[config.mk]
export PLATFORM = ihp-sg13g2
export DESIGN_NAME = bin_2_bcd_seq
export DESIGN_NICKNAME = d
export VERILOG_FILES = /design/src/rtl/bin_2_bcd_seq.sv
export SDC_FILE = /design/constraint.sdc
export NUM_CORES = 1
export LEC_CHECK = 0
export BUFFER_PORTS_ARGS = -buffer_cell sg13g2_buf_4
export CAP_MARGIN = 15
export CORE_MARGIN = 20
export CORE_UTILIZATION = 64
export CTS_BUF_LIST = sg13g2_buf_4
export CTS_CLUSTER_SIZE = 5
export DETAILED_ROUTE_END_ITERATION = 10
export GPL_ROUTABILITY_DRIVEN = 0
export PLACE_DENSITY = 0.95
export REMOVE_ABC_BUFFERS = 1
export SYNTH_ARGS = -nofsm -noshare
export SYNTH_HDL_FRONTEND = slang
export SYNTH_SLANG_ARGS = --single-unit
[constraint.sdc]
create_clock -name clk -period 2.5 [get_ports clk]
set_input_delay 0.125 -clock clk [delete_from_list [all_inputs] [get_ports clk]]
set_output_delay 0.125 -clock clk [all_outputs]
set_load 0.05 [all_outputs]
[src/rtl/bin_2_bcd_seq.sv]
// Sequential binary-to-BCD converter (double-dabble, one bit per clock).
// start/busy/done handshake with a sticky overflow for values >= 10^DIGITS.
module bin_2_bcd_seq #(
  parameter int unsigned BIN_WIDTH = 12,
  parameter int unsigned DIGITS    = 4
) (
  input  logic                  clk,
  input  logic                  rst,
  input  logic                  start,
  input  logic [BIN_WIDTH-1:0]  bin,
  output logic                  busy,
  output logic                  done,
  output logic [4*DIGITS-1:0]   bcd,
  output logic                  overflow
);

  localparam int unsigned BCD_W   = 4 * DIGITS;
  localparam int unsigned CNT_RAW = $clog2(BIN_WIDTH + 1);
  localparam int unsigned CNT_W   = (CNT_RAW < 1) ? 1 : CNT_RAW;

  typedef enum logic {
    S_IDLE  = 1'b0,
    S_SHIFT = 1'b1
  } state_t;

  state_t             r_state;
  state_t             w_state_next;

  logic [CNT_W-1:0]     r_cnt;
  logic [BIN_WIDTH-1:0] r_bin;
  logic [BCD_W-1:0]     r_scratch;
  logic                 r_sticky;
  logic                 r_busy;
  logic                 r_done;
  logic [BCD_W-1:0]     r_bcd;
  logic                 r_ovf;

  logic                 w_load;
  logic                 w_step;
  logic                 w_last;
  logic [BCD_W-1:0]     w_adj;
  logic [BCD_W-1:0]     w_scratch_shl;
  logic [BIN_WIDTH-1:0] w_bin_shl;
  logic                 w_carry;
  logic                 w_cnt_is_one;

  assign w_cnt_is_one = (r_cnt == CNT_W'(1));

  // State register
  always_ff @(posedge clk) begin
    if (rst) begin
      r_state <= S_IDLE;
    end else begin
      r_state <= w_state_next;
    end
  end

  // Next-state logic
  always_comb begin
    w_state_next = r_state;
    case (r_state)
      S_IDLE:  if (start)        w_state_next = S_SHIFT;
      S_SHIFT: if (w_cnt_is_one) w_state_next = S_IDLE;
      default:                   w_state_next = S_IDLE;
    endcase
  end

  // Control strobes decoded from the current state
  always_comb begin
    w_load = 1'b0;
    w_step = 1'b0;
    w_last = 1'b0;
    case (r_state)
      S_IDLE:  w_load = start;
      S_SHIFT: begin
        w_step = 1'b1;
        w_last = w_cnt_is_one;
      end
      default: ;
    endcase
  end

  // Add-3 correction, all digits judged on their pre-correction value
  always_comb begin
    w_adj = r_scratch;
    for (int k = 0; k < int'(DIGITS); k++) begin
      if (r_scratch[4*k +: 4] >= 4'd5) begin
        w_adj[4*k +: 4] = r_scratch[4*k +: 4] + 4'd3;
      end
    end
  end

  assign w_carry       = w_adj[BCD_W-1];
  assign w_scratch_shl = {w_adj[BCD_W-2:0], r_bin[BIN_WIDTH-1]};
  assign w_bin_shl     = r_bin << 1;

  // Datapath and registered outputs
  always_ff @(posedge clk) begin
    if (rst) begin
      r_cnt     <= '0;
      r_bin     <= '0;
      r_scratch <= '0;
      r_sticky  <= 1'b0;
      r_busy    <= 1'b0;
      r_done    <= 1'b0;
      r_bcd     <= '0;
      r_ovf     <= 1'b0;
    end else begin
      r_done <= w_last;
      if (w_load) begin
        r_bin     <= bin;
        r_scratch <= '0;
        r_sticky  <= 1'b0;
        r_cnt     <= CNT_W'(BIN_WIDTH);
        r_busy    <= 1'b1;
      end else if (w_step) begin
        r_bin     <= w_bin_shl;
        r_scratch <= w_scratch_shl;
        r_sticky  <= r_sticky | w_carry;
        r_cnt     <= r_cnt - CNT_W'(1);
        if (w_last) begin
          r_busy <= 1'b0;
          r_bcd  <= w_scratch_shl;
          r_ovf  <= r_sticky | w_carry;
        end
      end
    end
  end

  assign busy     = r_busy;
  assign done     = r_done;
  assign bcd      = r_bcd;
  assign overflow = r_ovf;

endmodule

==> load_flow_metrics.sql, run 1 <==
INSERT INTO impl_metrics (metric_group, metric, value, unit) VALUES
('pwr', 'worst_ir_drop_vdd', '1.997', 'mV'),
('route', 'routed_wire_length_per_instance', '21.05', 'um'),
('route', 'route.metal3.wl', '3359', 'um'),
('pwr', 'power_density', '274.8', 'nW/um^2'),
('clock_tree', 'htreeDepth', '3', ''),
('final_layout', 'fin_nets', '410', ''),
('clock_tree', 'clkLatencyLatePin', '230', 'ps'),
('route', 'detailedRoute.firstIterationViolations', '114', ''),
('sta', 'hold_viol', '0', ''),
('placed_design', 'placed_cells', '384', ''),
('setup_path', 'arrival', '1550', 'ps'),
('clock_tree', 'clock_sinks', '53', ''),
('grt', 'grt-ovfl-total', '0', ''),
('sta', 'min_period', '1433', 'ps'),
('setup_path', 'worst_setup_path_category', 'register to register', ''),
('final_layout', 'final_cell_mix', 'dfrbpq_1, tiehi, buf_4, nor2_1, a21oi_1', ''),
('sta', 'finalSetupTns', '0', 'ps'),
('sta', 'grt_setup_unrepaired', 'false', ''),
('pwr', 'sequentialPowerShare', '0.733', ''),
('clock_tree', 'tritoncts', 'done', ''),
('floorplan', 'die_area', '16250', 'um^2'),
('sta', 'fanout_violations', '0', ''),
('grt', 'track_usage', '0.07376', ''),
('route', 'vias', '2242', ''),
('setup_path', 'critPathMaxFanout', '8', ''),
('sta', 'timing.final.crit_share', '0.5734', ''),
('sta', 'post-route-worst-setup-slack', '1067', 'ps'),
('setup_path', 'critPathCaptureType', 'register', ''),
('setup_path', 'critical_path.startpoint_type', 'register', ''),
('logic_synthesis', 'synthDistinctLibCells', '23', ''),
('sta', 'slew_headroom', '0.8661', ''),
('run', 'cap_viol_max_count', '0', ''),
('final_layout', 'n_fill_cell', '291', ''),
('sta', 'final_max_slew_viol_count', '0', ''),
('setup_path', 'worst_ep_required_time', '2620', 'ps'),
('status', 'outcome', 'completed', ''),
('worst_hold_path', 'hold_class', 'primary input to register', ''),
('floorplan', 'die_x', '127.5', 'um'),
('logic_synthesis', 'postSynthCellCount', '297', ''),
('placed_design', 'post-place-ws', '1119', 'ps'),
('grt', 'first_global_vias', '2258', ''),
('clock_tree', 'post_cts_hold_buffer_count', '0', ''),
('grt', 'antenna_found_initial', '0', ''),
('logic_synthesis', 'synth_top_cell_area_share', '0.5300', ''),
('clock_tree', 'cts-root-to-sink-buffers', '2', ''),
('logic_synthesis', 'synth-seq-area-share', '0.5300', ''),
('pwr', 'comb_power_share', '0.073', ''),
('final_layout', 'antenna_cells', '0', ''),
('route', 'viasPerCell', '5.662', ''),
('clock_tree', 'cts.root.buffer_cell', 'buf_4', ''),
('pwr', 'net-switching-power', '0.2570', 'mW'),
('clock_tree', 'reg_clk_slew_reported_paths', '50', 'ps'),
('logic_synthesis', 'synthesis.yosys.warnings', '1', ''),
('clock_tree', 'numCtsBuffers', '9', ''),
('sta', 'clock.fmax', '697.6', 'MHz'),
('logic_synthesis', 'yosys-top-cells-area', 'dfrbpq_1, a21oi_1, mux2_1', ''),
('route', 'length_of_routed_metal4_wiring', '316', 'um'),
('route', 'drc_errors', '0', ''),
('floorplan', 'coreArea', '7225', 'um^2'),
('floorplan', 'cell_row_count', '22', ''),
('logic_synthesis', 'yosys_most_used_dff', 'dfrbpq_1', ''),
('floorplan', 'initial_core_util', '0.6781', ''),
('logic_synthesis', 'yosys_reg_bits', '53', ''),
('logic_synthesis', 'post_synth_instance_area', '4899', 'um^2'),
('route', 'sum_of_routed_wire_segments_on_metal2', '4659', 'um'),
('final_layout', 'area_of_combinational_cells_with_multiple_inputs', '2056', 'um^2'),
('final_layout', 'area.sequential', '2596', 'um^2'),
('floorplan', 'taps', '0', ''),
('pwr', 'power.internal', '1.358', 'mW'),
('route', 'dr.pass1.iters', '4', ''),
('logic_synthesis', 'syn_area_per_cell', '16.49', 'um^2');
## Yosys cell counts, drive strengths merged (2+ instances only)
| library cell | count |
|---|---|
| a21o | 9 |
| or2 | 9 |
| xnor2 | 6 |
| nand2b | 6 |
| nor2 | 37 |
| o21ai | 27 |
| dfrbpq | 53 |
| buf | 15 |
| mux2 | 15 |
| a21oi | 33 |
| nor3 | 3 |
| nand3 | 16 |
| a22oi | 9 |
| and2 | 13 |
| nor2b | 11 |
| inv | 17 |
| xor2 | 2 |
| nand2 | 14 |
## metrics by stage
step / hold WS [ps] / instance area (um^2) / utilization
after detailed placement: 286.5 / 5732 / 0.7933
after CTS: 40.15 / 5879 / 0.8137
after global placement: 282.9 / 5732 / 0.7933
final: 50.96 / 5879 / 0.8137
after global routing: 29.39 / 5879 / 0.8137
after floorplan: 177.7 / 5129 / -
## registers in the layout, indices dropped and copies added (netlist names)
| signal | cells |
|---|---|
| bcd | 16 |
| busy | 1 |
| done | 1 |
| overflow | 1 |
| r_bin | 12 |
| r_cnt | 4 |
| r_scratch | 16 |
| r_state | 1 |
| r_sticky | 1 |
## per-layer routing
| metal | global-route usage | up-vias | part of all wire |
|---|---|---|---|
| Metal4 | 0 | 0 | 0.038 |
| Metal3 | 0.1057 | 71 | 0.40 |
| Metal2 | 0.2016 | 984 | 0.56 |
| Metal5 | 0 | - | 0 |
| Metal1 | - | 1187 | - |
## cell families (layout without fill, tap and decap cells)
family,after synthesis,in the layout,share of synthesized area
other cells,1,53,0.001482
flops,53,53,0.5300
xor+xnor,8,8,0.02371
mux,15,15,0.05556
buf+inv,32,79,0.04889
compound gates,78,78,0.1544
simple gates,110,110,0.1859
## final timing paths
path | slack, ps | startpoint | cells after the start | to
worst min-delay path | 50 | rst | 2 | r_cnt[2]$_SDFFE_PP0P_
worst max-delay path | 1070 | r_state$_SDFF_PP0_ | 6 | bcd[7]$_SDFFE_PP0P_
worst max register to register | 1070 | r_state$_SDFF_PP0_ | 6 | bcd[7]$_SDFFE_PP0P_
worst min register to register | 300 | bcd[13]$_SDFFE_PP0P_ | 2 | bcd[13]$_SDFFE_PP0P_
## power groups by stage
stage | clock (mW) | combinational, mW | sequential (mW)
global placement | 0 | 0.110 | 1.20
finish | 0.313 | 0.118 | 1.18
floorplan | 0 | 0.0660 | 1.21
detailed placement | 0 | 0.114 | 1.20
global route | 0.352 | 0.130 | 1.18
CTS | 0.322 | 0.115 | 1.18
## critical path: stages (launching register included)
cell,delay (ps)
dfrbpq_1,240
buf_1,170
nor2b_2,160
nand4_1,320
buf_1,230
a21oi_1,110
a21o_1,90
## area by class of cell
| class | instances | share of cell area |
|---|---|---|
| tie | 53 | 0.06543 |
| clock buffer | 9 | 0.02222 |
| inverter | 17 | 0.01574 |
| clock inverter | 3 | 0.002778 |
| timing repair buffer | 50 | 0.1025 |
| multi-input combinational | 211 | 0.3497 |
| sequential | 53 | 0.4417 |
No activity file was read; power rests on OpenSTA's default activity.
==> inputs of run 2 (changes only) <==
Settings changed: ABC_AREA from default to 1, CORE_ASPECT_RATIO from default to 2, CORE_UTILIZATION 64 to 53, PLACE_DENSITY 0.95 to 0.9.
Clock period 2.5 ns to 1.22 ns, I/O delays scaled along.
==> load_flow_metrics.sql, run 2 <==
INSERT INTO impl_metrics (metric_group, metric, value, unit) VALUES
('setup_path', 'worst_setup_path_category', 'register to register', ''),
('logic_synthesis', 'synth_top_cell_area_share', '0.5536', ''),
('logic_synthesis', 'synth-seq-area-share', '0.5536', ''),
('grt', 'antenna_found_initial', '0', ''),
('pwr', 'netSwitchingFraction', '0.1691', ''),
('clock_tree', 'cts.root.buffer_cell', 'buf_4', ''),
('clock_tree', 'reg_clk_slew_reported_paths', '50', 'ps'),
('clock_tree', 'htreeDepth', '3', ''),
('route', 'detailedRoute.firstIterationViolations', '125', ''),
('setup_path', 'critPathCaptureType', 'register', ''),
('sta', 'hold_viol', '0', ''),
('logic_synthesis', 'post_synth_instance_area', '4690', 'um^2'),
('logic_synthesis', 'postSynthCellCount', '301', ''),
('floorplan', 'coreArea', '8513', 'um^2'),
('setup_path', 'worstPathCellList', 'inv_4, nand2_2, inv_1, nor2_2, inv_1, a21oi_1, nor2b_1', ''),
('logic_synthesis', 'post-synth-top-area-cell', 'dfrbpq_1', ''),
('placed_design', 'io_buffers', '33', ''),
('sta', 'min_period', '1076', 'ps'),
('final_layout', 'final_area', '5714', 'um^2'),
('setup_path', 'arrival', '1180', 'ps'),
('logic_synthesis', 'synthDistinctLibCells', '20', ''),
('floorplan', 'cell_row_count', '34', ''),
('clock_tree', 'clock_sinks', '53', ''),
('grt', 'first_global_vias', '2095', ''),
('logic_synthesis', 'yosysMostFrequentCell', 'nand2_1', ''),
('pwr', 'comb_power_share', '0.086', ''),
('setup_path', 'critical_path.startpoint_type', 'register', ''),
('run', 'cap_viol_max_count', '0', ''),
('clock_tree', 'cts-root-to-sink-buffers', '2', ''),
('pwr', 'power.internal', '2.824', 'mW'),
('route', 'viasPerCell', '5.427', ''),
('final_layout', 'fin_nets', '419', ''),
('status', 'outcome', 'completed', ''),
('route', 'totalWireLength', '8112', 'um'),
('final_layout', 'final_cell_mix', 'nand2_1, dfrbpq_1, tiehi, buf_4, inv_1', ''),
('logic_synthesis', 'yosys_most_used_dff', 'dfrbpq_1', ''),
('logic_synthesis', 'syn_area_per_cell', '15.58', 'um^2'),
('sta', 'clock.fmax', '929.6', 'MHz'),
('setup_path', 'reg2reg_from', 'r_state$_SDFF_PP0_', ''),
('final_layout', 'drive_gt1_frac', '0.1309', ''),
('clock_tree', 'numCtsBuffers', '9', ''),
('setup_path', 'critPathMaxFanout', '8', ''),
('final_layout', 'area.growth.synth_to_final', '21.82', '%'),
('pwr', 'worst_ir_drop_vdd', '5.380', 'mV'),
('floorplan', 'taps', '0', ''),
('setup_path', 'critical_path_s_slowest_cell', 'dfrbpq_1', ''),
('pwr', 'power_density', '594.9', 'nW/um^2'),
('sta', 'fanout_violations', '0', ''),
('floorplan', 'io_pins', '34', ''),
('route', 'dr.pass1.iters', '4', ''),
('route', 'routed_wire_length_per_instance', '20.03', 'um'),
('route', 'antenna_violating_nets_post_route', '0', ''),
('pwr', 'net-switching-power', '0.5748', 'mW'),
('grt', 'track_usage', '0.06469', ''),
('sta', 'post_route_hold_slack', '9.745', 'ps'),
('logic_synthesis', 'yosys-top-cells-area', 'dfrbpq_1, nand2_1, a21oi_1', ''),
('sta', 'grt_setup_unrepaired', 'false', ''),
('route', 'vias', '2198', ''),
('logic_synthesis', 'yosys_reg_bits', '53', ''),
('final_layout', 'n_fill_cell', '450', ''),
('final_layout', 'filler_free_cell_count_of_the_finished_design', '405', ''),
('grt', 'grt-ovfl-total', '0', ''),
('clock_tree', 'post_cts_hold_buffer_count', '1', ''),
('placed_design', 'dpl_hpwl', '6755', 'um'),
('pwr', 'sequentialPowerShare', '0.727', ''),
('pwr', 'power.leakage', '199.2', 'nW'),
('route', 'drc_errors', '0', ''),
('placed_design', 'post-place-ws', '166.9', 'ps'),
('sta', 'timing.final.crit_share', '0.8817', ''),
('sta', 'post-route-worst-setup-slack', '144.3', 'ps'),
('setup_path', 'worst_ep_required_time', '1330', 'ps'),
('sta', 'finalSetupTns', '0', 'ps'),
('grt', 'pin_count_of_the_biggest_net_entering_global_routing', '9', ''),
('clock_tree', 'post_cts.resized_instances', '0', ''),
('setup_path', 'cpPeakStageDelay', '280', 'ps'),
('final_layout', 'postLayoutCoreUtil', '0.6711', ''),
('placed_design', 'placedInstanceArea', '5534', 'um^2'),
('sta', 'tightest_slew', '267.7', 'ps'),
('sta', 'setup_viol', '0', ''),
('clock_tree', 'cts.repair_timing.setup_buffer_count', '0', ''),
('sta', 'final_max_slew_viol_count', '0', ''),
('worst_hold_path', 'hold_path.startpoint', 'bin[10]', ''),
('final_layout', 'antenna_cells', '0', ''),
('worst_hold_path', 'hold_class', 'primary input to register', ''),
('floorplan', 'die_x', '106.5', 'um'),
('clock_tree', 'tritoncts', 'done', ''),
('setup_path', 'critical-path-top-cell-by-count', 'inv_1', ''),
('pwr', 'report.power.total', '3.399', 'mW'),
('final_layout', 'leading_cell_type_in_the_layout_fill_and_taps_excluded', 'nand2_1', ''),
('grt', 'wire_length_of_the_first_global_routing_pass', '13080', 'um'),
('clock_tree', 'clkLatencyLatePin', '230', 'ps'),
('setup_path', 'startpoint', 'r_state$_SDFF_PP0_', ''),
('floorplan', 'die_area', '18430', 'um^2'),
('floorplan', 'die_h', '173.0', 'um'),
('sta', 'slew_headroom', '0.8933', ''),
('pwr', 'p_clk_frac', '0.188', ''),
('logic_synthesis', 'ys_top_cells_by_count', 'nand2_1, dfrbpq_1, a21oi_1, inv_1, o21ai_1', ''),
('sta', 'timing.clock.skew', '6.957', 'ps'),
('placed_design', 'placed_cells', '391', ''),
('logic_synthesis', 'synthesis.yosys.warnings', '1', ''),
('floorplan', 'initial_core_util', '0.5509', '');
[run 2: layout make-up]
type                       instances  area [um^2]  share of cell area
clock buffer                       9        130.6             0.02286
clock inverter                     3        16.33            0.002858
inverter                          34        196.0             0.03430
multi-input combinational        201         1751              0.3064
sequential                        53         2596              0.4544
tie                               53        384.7             0.06732
timing repair buffer              52        638.7              0.1118
[run 2: path summary, 6_finish.rpt]
path	to	slack, ps	cells after the start
min reg2reg	overflow$_SDFFE_PP0P_	290	2
min	r_bin[10]$_SDFFE_PP0P_	10	3
max reg2reg	r_scratch[10]$_SDFFE_PP0P_	140	7
max	r_scratch[10]$_SDFFE_PP0P_	140	7
[run 2: power by group through the flow]
| stage | clock (mW) | sequential (mW) | combinational, mW |
|---|---|---|---|
| finish | 0.637 | 2.47 | 0.291 |
| global route | 0.710 | 2.47 | 0.326 |
| CTS | 0.657 | 2.47 | 0.286 |
| detailed placement | 0 | 2.50 | 0.283 |
| global placement | 0 | 2.50 | 0.274 |
| floorplan | 0 | 2.51 | 0.167 |
[run 2: worst max-delay path: cells and delay by family (launching register included)]
family	cells	cell delay, ps
simple gates	3	280
buf+inv	3	310
compound gates	1	90
flops	1	280
[run 2: layer usage]
layer	up-vias	track usage	wire length, um
Metal3	92	0.07551	2659
Metal4	0	0.0007634	501
Metal5	-	0	0
Metal1	1170	-	-
Metal2	936	0.1949	4950
[run 2: cells by family after synthesis]
family,share of synthesized area
compound gates,0.1450
other cells,0.001547
flops,0.5536
simple gates,0.2128
xor+xnor,0.01547
buf+inv,0.07157
==> inputs of run 3 (changes only) <==
Settings changed: CTS_CLUSTER_SIZE 5 to default, HOLD_SLACK_MARGIN from default to 0.08.
==> load_flow_metrics.sql, run 3 (synthesized netlist as in run 2, its figures left out) <==
INSERT INTO impl_metrics (metric_group, metric, value, unit) VALUES
('status', 'outcome', 'completed', ''),
('final_layout', 'area.growth.synth_to_final', '24.95', '%'),
('clock_tree', 'clock_sinks', '53', ''),
('clock_tree', 'cts.repair_timing.setup_buffer_count', '0', ''),
('clock_tree', 'cts-root-to-sink-buffers', '2', ''),
('placed_design', 'io_buffers', '33', ''),
('floorplan', 'taps', '0', ''),
('sta', 'setup_viol', '0', ''),
('final_layout', 'area.sequential', '2596', 'um^2'),
('pwr', 'sequentialPowerShare', '0.722', ''),
('setup_path', 'arrival', '1180', 'ps'),
('route', 'antenna_violating_nets_post_route', '0', ''),
('final_layout', 'fin_nets', '428', ''),
('route', 'dr.pass1.iters', '4', ''),
('route', 'viasPerCell', '5.432', ''),
('clock_tree', 'reg_clk_slew_reported_paths', '50', 'ps'),
('sta', 'timing.clock.skew', '7.315', 'ps'),
('final_layout', 'antenna_cells', '0', ''),
('clock_tree', 'post_cts_hold_buffer_count', '11', ''),
('pwr', 'netSwitchingFraction', '0.1701', ''),
('sta', 'grt_setup_unrepaired', 'false', ''),
('final_layout', 'leading_cell_type_in_the_layout_fill_and_taps_excluded', 'nand2_1', ''),
('clock_tree', 'htreeDepth', '3', ''),
('pwr', 'power.leakage', '194.1', 'nW'),
('final_layout', 'filler_free_cell_count_of_the_finished_design', '414', ''),
('setup_path', 'cpPeakStageDelay', '280', 'ps'),
('sta', 'finalSetupTns', '0', 'ps'),
('setup_path', 'timing.rr.end', 'bcd[13]$_SDFFE_PP0P_', ''),
('final_layout', 'n_fill_cell', '433', ''),
('pwr', 'comb_power_share', '0.091', ''),
('sta', 'hold_viol', '0', ''),
('route', 'route.metal3.wl', '2741', 'um'),
('sta', 'tightest_slew', '273.2', 'ps'),
('setup_path', 'timing.critical_path.depth', '7', ''),
('floorplan', 'initial_core_util', '0.5509', ''),
('worst_hold_path', 'hold_path.startpoint', 'bin[3]', ''),
('pwr', 'worst_ir_drop_vdd', '4.491', 'mV'),
('route', 'totalWireLength', '8307', 'um'),
('floorplan', 'coreArea', '8513', 'um^2'),
('grt', 'grt-ovfl-total', '0', ''),
('setup_path', 'rrSetupSlack', '140', 'ps'),
('sta', 'post-route-worst-setup-slack', '135.3', 'ps'),
('route', 'vias', '2249', ''),
('floorplan', 'cell_row_count', '34', ''),
('final_layout', 'area_of_combinational_cells_with_multiple_inputs', '1751', 'um^2'),
('route', 'sum_of_routed_wire_segments_on_metal2', '5108', 'um'),
('route', 'detailedRoute.firstIterationViolations', '100', ''),
('clock_tree', 'numCtsBuffers', '9', ''),
('grt', 'pin_count_of_the_biggest_net_entering_global_routing', '9', ''),
('clock_tree', 'tritoncts', 'done', ''),
('route', 'length_of_routed_metal4_wiring', '457', 'um'),
('setup_path', 'crit_family', 'buffers and inverters', ''),
('floorplan', 'die_x', '106.5', 'um'),
('pwr', 'net-switching-power', '0.5821', 'mW'),
('placed_design', 'post-place-ws', '166.9', 'ps'),
('sta', 'min_period', '1085', 'ps'),
('placed_design', 'dpl_hpwl', '6755', 'um'),
('sta', 'slew_headroom', '0.8911', ''),
('setup_path', 'worst_r2r_path_depth', '7', ''),
('clock_tree', 'cts.root.buffer_cell', 'buf_4', ''),
('grt', 'first_global_vias', '2139', ''),
('sta', 'clock.fmax', '921.9', 'MHz'),
('setup_path', 'critPathCaptureType', 'register', ''),
('setup_path', 'critical_path_s_slowest_cell', 'dfrbpq_1', ''),
('setup_path', 'critical_path.startpoint_type', 'register', ''),
('route', 'routed_wire_length_per_instance', '20.07', 'um'),
('floorplan', 'die_h', '173.0', 'um'),
('floorplan', 'io_pins', '34', ''),
('setup_path', 'crit_buf_inv', '3', ''),
('clock_tree', 'clkLatencyLatePin', '230', 'ps'),
('sta', 'final_max_slew_viol_count', '0', ''),
('grt', 'antenna_found_initial', '0', ''),
('clock_tree', 'post_cts.resized_instances', '0', ''),
('sta', 'timing.final.crit_share', '0.8891', ''),
('floorplan', 'die_area', '18430', 'um^2'),
('setup_path', 'critPathMaxFanout', '8', ''),
('grt', 'track_usage', '0.06588', ''),
('setup_path', 'worstPathCellList', 'inv_4, nor2_2, nand2_2, nor2_2, inv_4, buf_1, o21ai_1', ''),
('run', 'cap_viol_max_count', '0', ''),
('pwr', 'power.internal', '2.839', 'mW'),
('pwr', 'p_clk_frac', '0.187', ''),
('sta', 'fanout_violations', '0', ''),
('worst_hold_path', 'hold_class', 'primary input to register', ''),
('setup_path', 'worst_setup_path_category', 'register to register', ''),
('setup_path', 'worst_ep_required_time', '1310', 'ps'),
('placed_design', 'placed_cells', '391', ''),
('grt', 'wire_length_of_the_first_global_routing_pass', '13330', 'um'),
('final_layout', 'drive_gt1_frac', '0.1280', ''),
('setup_path', 'reg2reg_from', 'r_state$_SDFF_PP0_', ''),
('worst_hold_path', 'min_path_cells', '4', ''),
('pwr', 'power_density', '583.8', 'nW/um^2'),
('route', 'drc_errors', '0', ''),
('final_layout', 'final_cell_mix', 'nand2_1, dfrbpq_1, tiehi, buf_4, inv_1', ''),
('worst_hold_path', 'hold_end', 'r_bin[3]$_SDFFE_PP0P_', '');
[run 3: cell count changes in the layout (fill, tap and decap cells not counted), sizes merged]
| cell | before | now |
|---|---|---|
| dlygate4sd3 | 2 | 11 |
[run 3: final cells by class]
type | count | share of cell area
Sequential cell | 53 | 0.4430
Multi-Input combinational cell | 201 | 0.2988
Timing Repair Buffer | 61 | 0.1341
Tie cell | 53 | 0.06563
Inverter | 34 | 0.03344
Clock buffer | 9 | 0.02229
Clock inverter | 3 | 0.002786
[run 3: power groups by stage]
stage / clock network, mW / logic, mW / registers (mW)
final: 0.640 / 0.311 / 2.47
after CTS: 0.657 / 0.306 / 2.47
after global placement: 0 / 0.274 / 2.50
after global routing: 0.711 / 0.346 / 2.47
after floorplan: 0 / 0.167 / 2.51
after detailed placement: 0 / 0.283 / 2.50
[run 3: worst max-delay path by stage]
stage                                   from                    endpoint  slack (ps)
final                     r_state$_SDFF_PP0_        bcd[13]$_SDFFE_PP0P_         140
after global routing      r_state$_SDFF_PP0_   r_scratch[2]$_SDFFE_PP0P_          40
after CTS                 r_state$_SDFF_PP0_  r_scratch[14]$_SDFFE_PP0P_         160
after detailed placement  r_state$_SDFF_PP0_  r_scratch[14]$_SDFFE_PP0P_         170
after global placement    r_state$_SDFF_PP0_         bcd[3]$_SDFFE_PP0P_         240
after floorplan           r_state$_SDFF_PP0_  r_scratch[10]$_SDFFE_PP0P_        -280
[run 3: worst min-delay path, cell delays in order]
cell	delay (ps)
buf_4	60
nor2b_1	70
a221oi_1	60
nor2_1	40
[run 3: layer usage]
metal / track usage / vias to the layer above / part of all wire
Metal2: 0.1995 / 978 / 0.61
Metal3: 0.07611 / 85 / 0.33
Metal1: - / 1186 / -
Metal5: 0 / - / 0
Metal4: 0.0007634 / 0 / 0.055
[run 3: stage by stage]
step                        util  hold WS [ps]  total power, mW  cell area [um^2]
after floorplan                -         113.7            2.675              4928
after global placement    0.6500         242.7            2.772              5534
after detailed placement  0.6500         247.5            2.785              5534
after CTS                 0.6884         85.19            3.431              5861
after global routing      0.6884         90.23            3.527              5861
final                     0.6884         90.73            3.421              5861
